===== config.mk =====
export PLATFORM = ihp-sg13g2
export DESIGN_NAME = tkg_arbn_flat
export DESIGN_NICKNAME = d
export VERILOG_FILES = /design/src/rtl/tkg_arb_pkg.sv /design/src/rtl/tkg_arbn_if.sv /design/src/rtl/tkg_arbn_pick.sv /design/src/rtl/tkg_arbn.sv /design/src/flat_wrapper.sv
export SDC_FILE = /design/constraint.sdc
export NUM_CORES = 1
export LEC_CHECK = 0
export BUFFER_PORTS_ARGS = -buffer_cell sg13g2_buf_2
export CORE_MARGIN = 18
export CORE_UTILIZATION = 30
export DETAILED_ROUTE_END_ITERATION = 8
export PLACE_DENSITY = 0.45
export REMOVE_ABC_BUFFERS = 1
export SYNTH_ARGS = -nofsm -noshare
export SYNTH_HDL_FRONTEND = slang
export SYNTH_SLANG_ARGS = --single-unit

===== constraint.sdc =====
create_clock -name clk -period 1.4 [get_ports clk]
set_input_delay 0.14 -clock clk [delete_from_list [all_inputs] [get_ports clk]]
set_output_delay 0.14 -clock clk [all_outputs]
set_load 0.02 [all_outputs]

===== src/rtl/tkg_arb_pkg.sv =====
// Shared definitions for the tkg_arbn N-way clocked mutex: FSM encoding,
// arbitration mode constants and the index-width helper.
package tkg_arb_pkg;

    typedef logic [1:0] arb_state_t;

    localparam arb_state_t ST_IDLE    = 2'd0;
    localparam arb_state_t ST_GRANT   = 2'd1;
    localparam arb_state_t ST_RELEASE = 2'd2;

    localparam int TKG_ARB_FIXED = 0;
    localparam int TKG_ARB_RR    = 1;

    localparam int HOLD_W = 16;

    // A channel index is never narrower than one bit, even for N = 2.
    function automatic int tkg_arb_idx_w(input int n);
        if (n > 2) begin
            return $clog2(n);
        end else begin
            return 1;
        end
    endfunction

endpackage


===== src/rtl/tkg_arbn_if.sv =====
// Request/grant bundle between N requesters and the tkg_arbn arbiter.
interface tkg_arbn_if
    import tkg_arb_pkg::*;
#(
    parameter int N = 4
);
    localparam int W = tkg_arb_idx_w(N);

    logic [N-1:0] req;
    logic [N-1:0] gnt;
    logic [W-1:0] gnt_idx;
    logic         busy;
    logic         overrun;

    modport master (
        output req,
        input  gnt,
        input  gnt_idx,
        input  busy,
        input  overrun
    );

    modport slave (
        input  req,
        output gnt,
        output gnt_idx,
        output busy,
        output overrun
    );

endinterface


===== src/rtl/tkg_arbn_pick.sv =====
// Combinational winner search: lowest index in fixed mode, or first asserted
// request at or above base (wrapping) in round-robin mode.
module tkg_arbn_pick
    import tkg_arb_pkg::*;
#(
    parameter int N = 4,
    parameter int W = tkg_arb_idx_w(N)
) (
    input  logic [N-1:0] req,
    input  logic [W-1:0] base,
    input  logic         mode,
    output logic         found,
    output logic [W-1:0] idx
);

    logic         found_s;
    logic [W-1:0] idx_s;
    logic [W-1:0] pos_s;

    // Scan channels in priority order and keep the first asserted one.
    always_comb begin
        found_s = 1'b0;
        idx_s   = {W{1'b0}};
        pos_s   = {W{1'b0}};
        for (int i = 0; i < N; i++) begin
            if (mode == 1'b1) begin
                pos_s = W'((int'(base) + i) % N);
            end else begin
                pos_s = W'(i);
            end
            if (!found_s && req[pos_s]) begin
                found_s = 1'b1;
                idx_s   = pos_s;
            end else begin
                found_s = found_s;
            end
        end
    end

    assign found = found_s;
    assign idx   = idx_s;

endmodule


===== src/rtl/tkg_arbn.sv =====
// Clocked N-way mutex: IDLE -> GRANT -> RELEASE -> IDLE, one registered
// one-hot grant at a time, with a sticky hold-time overrun flag.
module tkg_arbn
    import tkg_arb_pkg::*;
#(
    parameter int N        = 4,
    parameter int MODE     = 1,
    parameter int MAX_HOLD = 255
) (
    input  logic   clk,
    input  logic   reset,
    tkg_arbn_if.slave arb
);

    localparam int               W        = tkg_arb_idx_w(N);
    localparam logic [W-1:0]     LAST_CH  = W'(N - 1);
    localparam logic [HOLD_W-1:0] HOLD_MAX = HOLD_W'(MAX_HOLD);
    localparam logic             PICK_RR  = (MODE == TKG_ARB_RR) ? 1'b1 : 1'b0;
    localparam logic [N-1:0]     ONE_N    = {{(N-1){1'b0}}, 1'b1};

    arb_state_t        state_r,   state_s;
    logic [W-1:0]      owner_r,   owner_s;
    logic [HOLD_W-1:0] hold_r,    hold_s;
    logic [N-1:0]      gnt_r,     gnt_s;
    logic [W-1:0]      gnt_idx_r, gnt_idx_s;
    logic              busy_r,    busy_s;
    logic              overrun_r, overrun_s;

    logic [W-1:0]      base_s;
    logic              found_s;
    logic [W-1:0]      pick_idx_s;

    // owner_r doubles as last_owner: it keeps the previous winner through
    // RELEASE and IDLE, so the round-robin search starts just above it.
    always_comb begin
        if (owner_r == LAST_CH) begin
            base_s = {W{1'b0}};
        end else begin
            base_s = owner_r + W'(1);
        end
    end

    tkg_arbn_pick #(
        .N (N),
        .W (W)
    ) u_pick (
        .req   (arb.req),
        .base  (base_s),
        .mode  (PICK_RR),
        .found (found_s),
        .idx   (pick_idx_s)
    );

    // Next-state logic; hold_r counts GRANT cycles including the current one.
    always_comb begin
        state_s = state_r;
        owner_s = owner_r;
        hold_s  = hold_r;
        case (state_r)
            ST_IDLE: begin
                if (found_s) begin
                    state_s = ST_GRANT;
                    owner_s = pick_idx_s;
                    hold_s  = 16'd1;
                end else begin
                    state_s = ST_IDLE;
                end
            end
            ST_GRANT: begin
                if (arb.req[owner_r]) begin
                    if (hold_r >= HOLD_MAX) begin
                        hold_s = hold_r;
                    end else begin
                        hold_s = hold_r + 16'd1;
                    end
                end else begin
                    state_s = ST_RELEASE;
                end
            end
            ST_RELEASE: begin
                state_s = ST_IDLE;
            end
            default: begin
                state_s = ST_IDLE;
            end
        endcase

        if (state_s == ST_GRANT) begin
            gnt_s     = ONE_N << owner_s;
            gnt_idx_s = owner_s;
            busy_s    = 1'b1;
            overrun_s = overrun_r | (hold_s == HOLD_MAX);
        end else begin
            gnt_s     = {N{1'b0}};
            gnt_idx_s = {W{1'b0}};
            busy_s    = 1'b0;
            overrun_s = overrun_r;
        end
    end

    // State and output registers; reset clears grants without waiting for clk.
    always_ff @(posedge clk or posedge reset) begin
        if (reset) begin
            state_r   <= ST_IDLE;
            owner_r   <= LAST_CH;
            hold_r    <= 16'd0;
            gnt_r     <= {N{1'b0}};
            gnt_idx_r <= {W{1'b0}};
            busy_r    <= 1'b0;
            overrun_r <= 1'b0;
        end else begin
            state_r   <= state_s;
            owner_r   <= owner_s;
            hold_r    <= hold_s;
            gnt_r     <= gnt_s;
            gnt_idx_r <= gnt_idx_s;
            busy_r    <= busy_s;
            overrun_r <= overrun_s;
        end
    end

    assign arb.gnt     = gnt_r;
    assign arb.gnt_idx = gnt_idx_r;
    assign arb.busy    = busy_r;
    assign arb.overrun = overrun_r;

endmodule


===== src/flat_wrapper.sv =====
// flat-port wrapper written by rule: the top's interface ports become plain ports
module tkg_arbn_flat import tkg_arb_pkg::*;
#(
    parameter int N        = 4,
    parameter int MODE     = 1,
    parameter int MAX_HOLD = 255
)
  (clk, reset, arb_req, arb_gnt, arb_gnt_idx, arb_busy, arb_overrun);
  tkg_arbn_if #(.N(N)) arb_i ();
  input  logic clk;
  input  logic reset;
  input wire logic [$bits(arb_i.req)-1:0] arb_req;
  output wire logic [$bits(arb_i.gnt)-1:0] arb_gnt;
  output wire logic [$bits(arb_i.gnt_idx)-1:0] arb_gnt_idx;
  output wire logic [$bits(arb_i.busy)-1:0] arb_busy;
  output wire logic [$bits(arb_i.overrun)-1:0] arb_overrun;
  assign arb_i.req = arb_req;
  assign arb_gnt = arb_i.gnt;
  assign arb_gnt_idx = arb_i.gnt_idx;
  assign arb_busy = arb_i.busy;
  assign arb_overrun = arb_i.overrun;
  tkg_arbn #(.N(N), .MODE(MODE), .MAX_HOLD(MAX_HOLD)) u_core (.clk(clk), .reset(reset), .arb(arb_i));
endmodule

---- Word-level counts from Yosys, hierarchy flattened ----
Index checks and enable logic that the tools add are counted.
word-level totals
  register bits ........................... 28
  input bits .............................. 6
  output and inout port bits .............. 8
operators by class
  multiplexer cells ....................... 31
  eq/ne operators ......................... 4
  bitwise operators ....................... 1
  shift operators ......................... 1
  order comparisons ....................... 6
  add/sub/neg operators ................... 5
  reductions and logical operators ........ 7
operator list
  kind                   number
  $mux 16                3
  $pmux 16 s2            1
  $mux 2                 9
  $add 16x1->16 const B  1
  $eq 16x8->1 const B    1
  $ge 16x8->1 const B    1
  $lt 2x3->1 const B     5
  $mux 1                 11
  $bmux 1 s2             5
  $add 2x1->2 const B    2
  $add 2x2->2 const B    2
  $eq 2x1->1 const B     2
  $mux 4                 1
  $pmux 2 s2             1
  $shl 1x2->4 const A    1
  $logic_and 1x1->1      3
  $logic_not 1->1        3
  $eq 2x2->1 const B     1
  $logic_not 2->1        1
  $or 1x1->1             1

---- Depth between registers and ports, before layout ----
Gate-level depths: netlist of run 1.
  depth after elaboration ................. 18
  depth in mapped cells ................... 9

---- By module ----
From an unflattened synthesis of run 1, not the netlist that was laid out.
unflattened totals
  cells, all modules ...................... 143
  area total of the unflattened synthesis .. 2438.5 um^2
by module, submodules not included
  module         cells each  area each (um^2)  sequential area each (um^2)  times used
  tkg_arbn       107         2099.3            1322.7                       1
  tkg_arbn_pick  36          339.3             0.0                          1

---- Worst setup path before layout of run 1 ----
OpenSTA, ideal clock, no wires.
  kind .................................... reg-to-reg
  start ................................... reg u_core.state_r[0]
  end ..................................... reg u_core.hold_r[6]
  cell stages (with the launch flop) ...... 7
  data required time ...................... 1.274 ns
  slack ................................... 0.185 ns
  buffers on the path ..................... 0
  data arrival time ....................... 1.088 ns
  clock period less this slack ............ 1.215 ns
  path through ............................ dfrbpq_1 -> nor2b_1 -> nand3_1 -> a21oi_1 -> nand3_1 -> or3_2 -> o21ai_1
between the ends
  longest elaborated chain between the ends .. 2
  elaborated cells between the ends (all ways) .. 3
  classes of those cells .................. eq/ne: 1; mux: 1; reduce/logical: 1
RTL lines
  what                                                  line             RTL
  start, declared                                       tkg_arbn.sv:21   arb_state_t state_r, state_s;
  start signal, assigned                                tkg_arbn.sv:112  state_r <= state_s;
  $eq 2x1->1 / $logic_not 2->1 (equally long branches)  tkg_arbn.sv:59   case (state_r)
  $pmux 16 s2 (*)                                       tkg_arbn.sv:59
  net u_core.hold_s[6]                                  tkg_arbn.sv:23   logic [HOLD_W-1:0] hold_r, hold_s;
  end signal, assigned                                  tkg_arbn.sv:114  hold_r <= hold_s;
  end, declared                                         tkg_arbn.sv:23
Mark *: on every way through the listed nets, which the timed path passes. The rest lies on a longest branch.
A chain may end at the register's enable or synchronous reset.

---- Final worst setup path of run 1 ----
  start ................................... reg u_core.owner_r[1]
  end ..................................... reg u_core.hold_r[6]
between the ends
  longest elaborated chain between the ends .. 16
  elaborated cells between the ends (all ways) .. 29
  classes of those cells .................. add/sub: 4; eq/ne: 1; mux: 18; reduce/logical: 6
RTL lines
  what                                                                  line             RTL
  start, declared                                                       tkg_arbn.sv:22   logic [W-1:0] owner_r, owner_s;
  start signal, assigned                                                tkg_arbn.sv:113  owner_r <= owner_s;
  parallel branches: the longest is 15 deep, another holds $add 2x1->2  --
  $pmux 16 s2 (*)                                                       tkg_arbn.sv:59
  net u_core.hold_s[6]                                                  tkg_arbn.sv:23
Mark *: on every way through the listed nets, which the timed path passes. The select of a mux whose other input is x is not followed.

==> metrics.csv, run 1 <==
stage,metric,value,unit
status,run_status,finished clean,
worst_setup_path,crit_path_end_kind,flop,
clock_network,clock_path_buffers,2,
cells_and_area,diodes,0,
power,irDropWorstVdd,5.686,mV
power,power.share.switching,0.2670,
logic_synthesis,synth-main-ff-cell,dfrbpq_1,
place,gp_congestion,0.4576,
logic_synthesis,synthCells,129,
grt,antenna_found_initial,0,
clock_network,htreeDepth,2,
logic_synthesis,ys_top_cells_by_area,"dfrbpq_1, o21ai_1, mux2_1",
cells_and_area,fillCellCount,466,
power,power_per_cell_area,924.7,nW/µm²
power,p_clk_frac,0.125,
logic_synthesis,yosysMostFrequentCell,dfrbpq_1,
logic_synthesis,synth_seq_cells,27,
power,power.internal,0.001752,W
cells_and_area,layout-drive-gt1-share,0.1592,
worst_setup_path,r2r-start,u_core.owner_r[1]$_DFF_PP1_,
timing,drv_fanout,0,
logic_synthesis,yosysSeqAreaShare,0.5740,
timing,maxSlewHeadroom,0.9033,
logic_synthesis,post_synth.cell_area_avg,17.86,µm²
timing,fmaxAchievable,769.3,MHz
cells_and_area,regArea,1323,µm²
detailed_routing,drc,0,
floorplanning,num_rows,22,
detailed_routing,metal3RoutedLength,1.539,mm
timing,fin_setup_tns,0,ps
logic_synthesis,yosysTopAreaCell,dfrbpq_1,
detailed_routing,firstDrtPassIters,4,
worst_setup_path,cp-startpoint,u_core.owner_r[1]$_DFF_PP1_,
timing,min_period,1300,ps
floorplanning,boundaryPins,14,
detailed_routing,dr.first_iter.drc_count,47,
worst_setup_path,path_class,flop to flop,
power,power_frac_seq,0.557,
worst_setup_path,critPathRequiredTime,1470,ps
detailed_routing,metal2_length,2.019,mm
logic_synthesis,yosys_warnings,1,
detailed_routing,wl_per_cell,22.87,µm
detailed_routing,final_antenna_net_count,0,
floorplanning,dieArea,15290,µm²
detailed_routing,wirelength,3.591,mm
grt,metal2_usage,0.08637,
power,power_frac_comb,0.318,
logic_synthesis,synth_cell_types,27,
grt,grt.overflow.total,0,
worst_setup_path,cp_max_fo,8,
floorplanning,tap_cells,0,
timing,hold_violations,0,
worst_setup_path,start_kind,flop,
cells_and_area,fin_util,0.3559,
grt,grt_start_max_net_pins,9,
job,cap_violations,0,
cells_and_area,syn_to_final_growth,12.20,%
clock_network,cts_root_buf,buf_4,
grt,grt_pass1_wl,5.824,mm
clock_network,clock_latency,190,ps
clock_network,cts_tree,done,
logic_synthesis,synthTopCellsByCount,"dfrbpq_1, o21ai_1, inv_1",
grt,grt_most_used_layer,Metal2,
worst_setup_path,rrSetupSlack,100,ps
place,port_buffers,13,
logic_synthesis,synth_top_area_share,0.5740,
timing,rsz0062_at_grt,yes,
timing,finalMaxSlewViolations,0,
logic_synthesis,netlist_area,2304,µm²
cells_and_area,fin_nets,164,
worst_setup_path,cp.arrival,1370,ps
worst_hold_path,hold_class,flop to flop,
detailed_routing,num_vias,958,
clock_network,cts_sinks,27,
cells_and_area,multi_input_area,905.4,µm²
floorplanning,initial_utilization,0.3172,
timing,finalCritPeriodShare,0.9285,
detailed_routing,vias_per_cell,6.102,
timing,finalClockSkew,6.478,ps
worst_hold_path,min-delay-start,u_core.hold_r[9]$_DFF_PP0_,
grt,grt_usage,0.03394,
grt,grt_use_metal3,0.05350,
power,p_leak,303.3,nW
grt,grt_pass1_vias,973,
floorplanning,die_x,123.6,µm
grt,grt_use_metal4,0,
floorplanning,core_area,7265,µm²
timing,finalSetupViolCount,0,
clock_network,cts_buffers,5,
place,dpl.hpwl,2.726,mm
timing,tightest_slew,242.4,ps
power,switching_power,0.0006382,W
floorplanning,fp.dieH,123.6,µm
clock_network,clk_pin_slew,50,ps
detailed_routing,wl_metal4,31,µm
-- final cells by class --
type / instances / area share
multi-input cells: 89 / 0.3502
repair buffers: 25 / 0.08702
clock buffers: 5 / 0.02807
clock inverters: 1 / 0.002105
inverters: 10 / 0.02105
flip-flops and latches: 27 / 0.5116
-- metrics by stage --
stage	worst slack [ps]	cell area, µm²	total power, W	hold slack (ps)	instances
2_1_floorplan	104.1	2277	0.001815	254.1	126
3_3_place_gp	92.13	2498	0.002088	263.5	151
3_5_place_dp	59.35	2498	0.002099	264.7	151
4_1_cts	45.29	2576	0.002400	278.5	157
5_1_grt	-26.66	2586	0.002531	286.5	157
6_report	100.0	2586	0.002391	275.7	157
-- worst max-delay path, stage by stage, from the launching register on --
cell	delay (ps)
dfrbpq_1	280
mux2_1	210
nor4_2	120
or4_2	160
and2_1	170
buf_8	110
nand2_1	50
o21ai_1	80
-- layout by cell type, fill, tap and decap left out --
master and instances:
or3_2 1, buf_4 5, nor2_1 9, o21ai_1 11, nand3_1 9, mux2_1 5, nand4_1 1, nor4_2 1
nor3_1 1, buf_8 1, dfrbpq_1 27, nand3b_1 1, or3_1 1, nor2b_1 8, nand2b_1 3, a22oi_1 2
or2_1 2, nand2_1 9, buf_2 15, xnor2_1 1, buf_1 9, or4_2 1, and2_1 9, inv_1 11
a21o_1 2, and4_1 1, a21oi_2 1, a21oi_1 3, a221oi_1 2, nor4_1 3, and3_1 2
-- power by group through the flow --
| stage | clock, W | combinational, W | sequential (W) |
|---|---|---|---|
| finish | 0.000298 | 0.000761 | 0.00133 |
| global route | 0.000339 | 0.000851 | 0.00134 |
| CTS | 0.000311 | 0.000757 | 0.00133 |
| detailed placement | 0 | 0.000751 | 0.00135 |
| global placement | 0 | 0.000744 | 0.00134 |
| floorplan | 0 | 0.000426 | 0.00139 |
-- metal layers --
metal / share of wire / vias to the layer above
Metal5: 0 / -
Metal4: 0.0086 / 0
Metal3: 0.43 / 9
Metal2: 0.56 / 429
Metal1: - / 520
-- repair_timing --
action / in CTS / in global routing
hold buffers: 0 / 0
gates resized for setup: 0 / 3
endpoints found under the setup margin: 0 / 11
setup buffers: 0 / 0
-- cells by family (layout without fill, tap and decap cells) --
logic type | count (synthesis) | in the layout | share of synthesized area
AOI/OAI and AO/OA | 21 | 21 | 0.09210
xor gates and xnor gates | 1 | 1 | 0.006299
buffers and inverters | 13 | 41 | 0.03543
DFF | 27 | 27 | 0.5740
muxes | 5 | 5 | 0.03937
and+or+nand+nor | 62 | 62 | 0.2528
-- registers in the layout (all words and copies together), names as in the netlist --
signal / count
u_core.arb.gnt: 4
u_core.arb.gnt_idx: 2
u_core.arb.overrun: 1
u_core.hold_r: 16
u_core.owner_r: 2
u_core.state_r: 2
-- worst paths after layout --
path	endpoint	depth (start not counted)
min in group asynchronous	u_core.hold_r[15]$_DFF_PP0_	2
max reg2reg	u_core.hold_r[6]$_DFF_PP0_	7
min reg2reg	u_core.hold_r[9]$_DFF_PP0_	1
min	u_core.hold_r[9]$_DFF_PP0_	1
max in group asynchronous	u_core.hold_r[4]$_DFF_PP0_	3
max	u_core.hold_r[6]$_DFF_PP0_	7
Power figures use the tool's default switching activity.
==> run 2: changes to the inputs <==
Settings changed: ABC_AREA from default to 1, PLACE_DENSITY 0.45 to 0.44, SYNTH_HIERARCHICAL from default to 1.
==> run 2 against run 1 <==
The flow now finishes with violations (setup timing). Clock skew down 1.5 ps. Clock power is 3% lower. Combinational power increased by 50%. Non-clock buffer count is 28 higher. Via count grew 33%. Power increased by 14%. Critical path depth is 9 higher. Critical path type unchanged. Largest cell class unchanged.
==> metrics.csv, run 2 <==
stage,metric,value,unit
status,run_status,"finished, violations left",
status,violations,setup timing,
power,irDropWorstVdd,6.385,mV
detailed_routing,vias_per_cell,5.020,
grt,grt_start_max_net_pins,9,
worst_setup_path,reg2reg_to,u_core/arb.overrun$_DFFE_PP0P_,
logic_synthesis,synth-main-ff-cell,dfrbpq_1,
timing,finalClockSkew,5.012,ps
clock_network,clock_path_buffers,2,
place,dpl.hpwl,3.335,mm
logic_synthesis,yosysTopAreaCell,dfrbpq_1,
worst_hold_path,hold_class,primary input to asynchronous set/reset pin,
power,power.share.switching,0.3108,
clock_network,clock_latency,190,ps
timing,fmaxAchievable,703.8,MHz
power,power.internal,0.001875,W
place,port_buffers,13,
grt,grt_pass1_wl,7.200,mm
timing,tightest_slew,227.8,ps
timing,layout_setup_ws,-20.90,ps
cells_and_area,layout-drive-gt1-share,0.2688,
worst_setup_path,worstPathCellList,buf_4 > buf_8 > nand3_1 > nand2_1 > nand2_2 > nand2b_1 > nand3_1 > inv_2 > buf_1 > nor2_1 > nand2_1 > nand2_1 > nand2_1 > nor3_2 > nand3_1 > nand2_1,
logic_synthesis,synthCells,191,
detailed_routing,wirelength,4.333,mm
timing,finalCritPeriodShare,1.015,
grt,grt_pass1_vias,1321,
detailed_routing,final_antenna_net_count,0,
floorplanning,num_rows,24,
timing,drv_fanout,0,
worst_setup_path,cp_max_fo,7,
cells_and_area,fin_util,0.3842,
logic_synthesis,synth_top_area_share,0.5003,
logic_synthesis,synth_seq_cells,27,
clock_network,htreeDepth,2,
worst_setup_path,rrSetupSlack,-20,ps
floorplanning,boundaryPins,14,
clock_network,cts_tree,done,
timing,finalSetupViolCount,4,
cells_and_area,final_common_cell,nand2_1,
place,gp_congestion,0.4597,
worst_setup_path,r2r-start,u_core/owner_r[0]$_DFF_PP1_,
worst_setup_path,cpMaxStageDelayCell,dfrbpq_2,
clock_network,cts_sinks,27,
clock_network,cts_root_buf,buf_4,
cells_and_area,largest_reg_flops,16,
cells_and_area,diodes,0,
timing,min_period,1421,ps
worst_setup_path,critPathRequiredTime,1480,ps
grt,grt_usage,0.03664,
timing,finalMaxSlewViolations,0,
power,switching_power,0.0008458,W
floorplanning,core_area,8491,µm²
logic_synthesis,netlist_area,2644,µm²
worst_setup_path,start_kind,flop,
worst_setup_path,cpMostUsedCell,nand2_1,
detailed_routing,wl_per_cell,17.13,µm
cells_and_area,layout_common_cells,"nand2_1, buf_1, dfrbpq_1",
detailed_routing,num_vias,1270,
floorplanning,die_x,129.9,µm
logic_synthesis,yosysSeqAreaShare,0.5003,
cells_and_area,fillCellCount,564,
worst_setup_path,rr_worst_depth,16,
detailed_routing,drc,0,
detailed_routing,dr.first_iter.drc_count,38,
grt,grt.overflow.total,0,
logic_synthesis,ys_top_cells_by_area,"dfrbpq_1, nand2_1, nand3_1",
timing,hold_violations,0,
cells_and_area,fin_cells,253,
timing,maxSlewHeadroom,0.9092,
place,dp.cells,234,
power,power_frac_comb,0.418,
logic_synthesis,post_synth.cell_area_avg,13.84,µm²
power,p_leak,335.8,nW
power,power_frac_seq,0.475,
clock_network,cts_buffers,5,
floorplanning,fp.dieH,129.9,µm
floorplanning,tap_cells,0,
cells_and_area,top_register,u_core/hold_r,
grt,antenna_found_initial,0,
power,power_per_cell_area,834.1,nW/µm²
logic_synthesis,synth_cell_types,22,
clock_network,clk_pin_slew,50,ps
worst_setup_path,critical-path-max-stage-delay,210,ps
job,cap_violations,0,
detailed_routing,firstDrtPassIters,4,
worst_setup_path,cp.arrival,1500,ps
power,p_clk_frac,0.107,
logic_synthesis,yosysMostFrequentCell,nand2_1,
floorplanning,dieArea,16870,µm²
timing,fin_setup_tns,-34.25,ps
floorplanning,initial_utilization,0.3113,
timing,rsz0062_at_grt,yes,
cells_and_area,syn_to_final_growth,23.40,%
logic_synthesis,yosys_warnings,5,
logic_synthesis,synthTopCellsByCount,"nand2_1, dfrbpq_1, inv_1",
worst_setup_path,path_class,flop to flop,
worst_setup_path,crit_path_end_kind,flop,
cells_and_area,fin_nets,260,
run 2: cell count changes after synthesis, sizes merged, moves of 6 or more:
cell,before,now
nand2,9,52
nor2,9,29
o21ai,11,5
inv,10,31
and2,9,2
nand3,9,19
run 2: timing repair:
action / 4_1_cts / 5_1_grt
resized for setup: 14 / 13
setup buffers: 6 / 7
hold endpoints to repair: 0 / 0
pin swaps: 9 / 11
hold buffers: 0 / 0
endpoints found under the setup margin: 7 / 18
run 2: how the worst max path moves through the flow:
stage / start / endpoint / slack, ps / depth (start not counted)
2_1_floorplan: u_core/owner_r[0]$_DFF_PP1_ / u_core/arb.overrun$_DFFE_PP0P_ / -170 / 14
3_3_place_gp: u_core/owner_r[0]$_DFF_PP1_ / u_core/arb.gnt[3]$_DFF_PP0_ / -70 / 15
3_5_place_dp: u_core/owner_r[0]$_DFF_PP1_ / u_core/arb.gnt[3]$_DFF_PP0_ / -80 / 15
4_1_cts: u_core/owner_r[0]$_DFF_PP1_ / u_core/arb.gnt[3]$_DFF_PP0_ / -20 / 15
5_1_grt: u_core/owner_r[0]$_DFF_PP1_ / u_core/arb.overrun$_DFFE_PP0P_ / -170 / 16
6_report: u_core/owner_r[0]$_DFF_PP1_ / u_core/arb.overrun$_DFFE_PP0P_ / -20 / 16
run 2: power groups by stage:
stage | clock, W | sequential [W] | combinational, W
finish | 0.000290 | 0.00129 | 0.00114
global route | 0.000326 | 0.00131 | 0.00128
CTS | 0.000303 | 0.00130 | 0.00103
detailed placement | 0 | 0.00131 | 0.000911
global placement | 0 | 0.00131 | 0.000906
floorplan | 0 | 0.00134 | 0.000542
run 2: layout make-up:
type	count	area, µm²	area share
timing repair buffer	53	453.6	0.1390
clock buffer	5	72.58	0.02225
inverter	31	185.1	0.05673
clock inverter	1	5.443	0.001669
multi-input combinational	130	1178	0.3610
tie	6	43.55	0.01335
sequential	27	1325	0.4060
run 2: worst max-delay path: cells and delay by family, from the launching register on:
kind	cells	cell delay, ps
simple gates	12	810
buf+inv	4	300
flops	1	210
run 2: kinds of logic (layout without fill, tap and decap cells):
family	after synthesis	count (layout)	synth area share
AO/OA/AOI/OAI	8	8	0.02883
XOR/XNOR	1	1	0.005491
buffers and inverters	33	90	0.07618
flip-flops	27	27	0.5003
other	1	6	0.002745
AND/OR/NAND/NOR	121	121	0.3864
run 2: per-layer routing:
metal / track usage / wire length [µm]
Metal2: 0.08621 / 2291
Metal3: 0.06304 / 2021
Metal4: 0 / 19
Metal5: 0 / 0
run 2: stage by stage:
stage                     setup WS [ps]  total power (W)  hold slack (ps)  area, µm²
after floorplan                  -173.4         0.001887            248.6       2658
after global placement           -72.72         0.002216            255.5       2988
after detailed placement         -82.42         0.002222            258.9       2988
after CTS                        -18.05         0.002628            269.9       3157
after global routing             -170.3         0.002912            276.6       3262
final                            -20.90         0.002721            264.8       3262
==> run 3: changes to the inputs <==
Settings changed: PLACE_DENSITY 0.44 to default, PLACE_DENSITY_LB_ADDON from default to 0.25, RECOVER_POWER from default to 25.
==> run 3 against run 2 <==
The run still ends with setup timing unresolved. Utilization grew 0.086 points. Setup slack lost 13 ps. Clock power is essentially flat. Final area grew 0.22%. Non-clock buffer count grew 5. Critical path depth shrank 3. Clock skew grew 4.2 ps. Combinational power shrank 5%. Worst hold slack lost 4.8 ps. Critical endpoint is now u_core/arb.gnt[3]$_DFF_PP0_.
==> metrics.csv, run 3 (same netlist as run 2, synthesis figures left out) <==
stage,metric,value,unit
detailed_routing,metal2_length,2.181,mm
floorplanning,fp.dieH,129.9,µm
grt,grt_start_max_net_pins,9,
worst_hold_path,hold_class,primary input to asynchronous set/reset pin,
worst_setup_path,worstPathCellList,buf_8 > xor2_1 > nand2_2 > buf_1 > nand3_1 > o21ai_1 > nor2_1 > nand2_1 > nor2b_2 > o21ai_1 > nor2_1 > inv_1 > nor2_1,
timing,hold_violations,0,
clock_network,cts_tree,done,
detailed_routing,firstDrtPassIters,4,
detailed_routing,metal3RoutedLength,1.854,mm
cells_and_area,final_common_cell,buf_1,
detailed_routing,wl_per_cell,15.75,µm
cells_and_area,diodes,0,
worst_setup_path,critPathRequiredTime,1480,ps
power,power_per_cell_area,816.2,nW/µm²
detailed_routing,vias_per_cell,4.946,
timing,drv_fanout,0,
timing,finalClockSkew,9.209,ps
power,irDropWorstVdd,8.891,mV
timing,fmaxAchievable,697.5,MHz
place,dpl.hpwl,3.171,mm
power,p_leak,335.4,nW
clock_network,cts_buffers,5,
clock_network,cts_hold_buf,0,
worst_setup_path,crit_path_end_kind,flop,
timing,finalSetupViolCount,5,
cells_and_area,fillCellCount,569,
timing,rsz0062_at_grt,yes,
power,power.share.switching,0.3101,
detailed_routing,final_antenna_net_count,0,
detailed_routing,wirelength,4.063,mm
cells_and_area,layout-drive-gt1-share,0.2442,
cells_and_area,syn_to_final_growth,23.68,%
worst_setup_path,cpMostUsedCell,nor2_1,
place,port_buffers,13,
clock_network,cts_sinks,27,
floorplanning,boundaryPins,14,
detailed_routing,num_vias,1276,
worst_setup_path,cpMaxStageDelayCell,dfrbpq_2,
worst_setup_path,start_kind,flop,
cells_and_area,layout_common_cells,"buf_1, nand2_1, dfrbpq_1",
floorplanning,core_area,8491,µm²
grt,grt_pass1_wl,6.710,mm
worst_setup_path,path_class,flop to flop,
timing,layout_setup_ws,-33.65,ps
timing,maxSlewHeadroom,0.9139,
power,p_total,0.002669,W
cells_and_area,regArea,1325,µm²
clock_network,clk_pin_slew,50,ps
power,switching_power,0.0008277,W
timing,finalMaxSlewViolations,0,
cells_and_area,fin_nets,265,
worst_setup_path,critical-path-max-stage-delay,230,ps
place,pre_cts_slack,-80.18,ps
floorplanning,num_rows,24,
power,p_clk_frac,0.109,
floorplanning,tap_cells,0,
grt,antenna_found_initial,0,
place,gp_congestion,0.4571,
floorplanning,dieArea,16870,µm²
power,power_frac_seq,0.485,
status,run_status,"finished, violations left",
job,cap_violations,0,
worst_setup_path,cp.arrival,1510,ps
timing,min_period,1434,ps
cells_and_area,largest_reg_flops,16,
clock_network,cts_root_buf,buf_4,
floorplanning,initial_utilization,0.3113,
cells_and_area,multi_input_area,1174,µm²
grt,grt_pass1_vias,1298,
clock_network,htreeDepth,2,
timing,finalCritPeriodShare,1.024,
worst_setup_path,cp_max_fo,5,
status,violations,setup timing,
detailed_routing,dr.first_iter.drc_count,27,
timing,tightest_slew,215.8,ps
grt,grt.overflow.total,0,
detailed_routing,drc,0,
power,power.internal,0.001841,W
grt,grt_usage,0.03451,
clock_network,clock_path_buffers,2,
clock_network,clock_latency,200,ps
detailed_routing,wl_metal4,27,µm
power,power_frac_comb,0.406,
floorplanning,die_x,129.9,µm
cells_and_area,top_register,u_core/hold_r,
run 3: area by class of cell:
| class | instances | share of cell area |
|---|---|---|
| timing repair buffer | 58 | 0.1426 |
| sequential | 27 | 0.4051 |
| clock inverter | 1 | 0.001665 |
| clock buffer | 5 | 0.02220 |
| tie | 6 | 0.01332 |
| multi-input combinational | 130 | 0.3590 |
| inverter | 31 | 0.05605 |
run 3: per-layer routing:
| metal | GRT usage | vias up | part of all wire |
|---|---|---|---|
| Metal1 | - | 735 | - |
| Metal2 | 0.08013 | 532 | 0.54 |
| Metal3 | 0.06016 | 9 | 0.46 |
| Metal4 | 0 | 0 | 0.0066 |
| Metal5 | 0 | - | 0 |
run 3: power by group through the flow:
| stage | sequential, W | combinational (W) | clock (W) |
|---|---|---|---|
| CTS | 0.00130 | 0.000997 | 0.000308 |
| finish | 0.00129 | 0.00108 | 0.000292 |
| floorplan | 0.00134 | 0.000542 | 0 |
| detailed placement | 0.00130 | 0.000935 | 0 |
| global placement | 0.00130 | 0.000936 | 0 |
| global route | 0.00130 | 0.00123 | 0.000334 |
run 3: critical path, delay by kind of cell, from the launching register on:
kind                   cells  cell delay (ps)
AO/OA/AOI/OAI              2              210
XOR/XNOR                   1              130
AND/OR/NAND/NOR            7              510
buffers and inverters      3              230
flip-flops                 1              230
run 3: what timing repair did:
| action | in CTS | in global routing |
|---|---|---|
| pin swaps | 4 | 11 |
| setup buffers | 5 | 3 |
| endpoints found under the setup margin | 9 | 12 |
| resized for setup | 5 | 17 |
run 3: stage by stage:
step           utilization  std cells  TNS (ps)  instance area (µm²)  hold slack [ps]
3_3_place_gp        0.3598        245    -55.75                 3055            256.6
3_5_place_dp        0.3598        245    -383.0                 3055            259.4
6_report            0.3850        258    -130.6                 3270            260.0
2_1_floorplan            -        194    -459.7                 2658            248.6
4_1_cts             0.3761        256   -0.8573                 3193            260.0
5_1_grt             0.3850        258     -1346                 3270            269.3
run 3: path summary, 6_finish.rpt:
path / start / slack [ps] / endpoint / depth (start not counted)
setup / recovery: u_core/owner_r[0]$_DFF_PP1_ / -30 / u_core/arb.gnt[3]$_DFF_PP0_ / 13
setup reg to reg: u_core/owner_r[0]$_DFF_PP1_ / -30 / u_core/arb.gnt[3]$_DFF_PP0_ / 13
min in group clk: u_core/hold_r[15]$_DFF_PP0_ / 270 / u_core/hold_r[15]$_DFF_PP0_ / 2
max in group asynchronous: reset / 860 / u_core/hold_r[2]$_DFF_PP0_ / 3
hold / removal: reset / 260 / u_core/hold_r[10]$_DFF_PP0_ / 2
hold reg to reg: u_core/hold_r[15]$_DFF_PP0_ / 270 / u_core/hold_r[15]$_DFF_PP0_ / 2
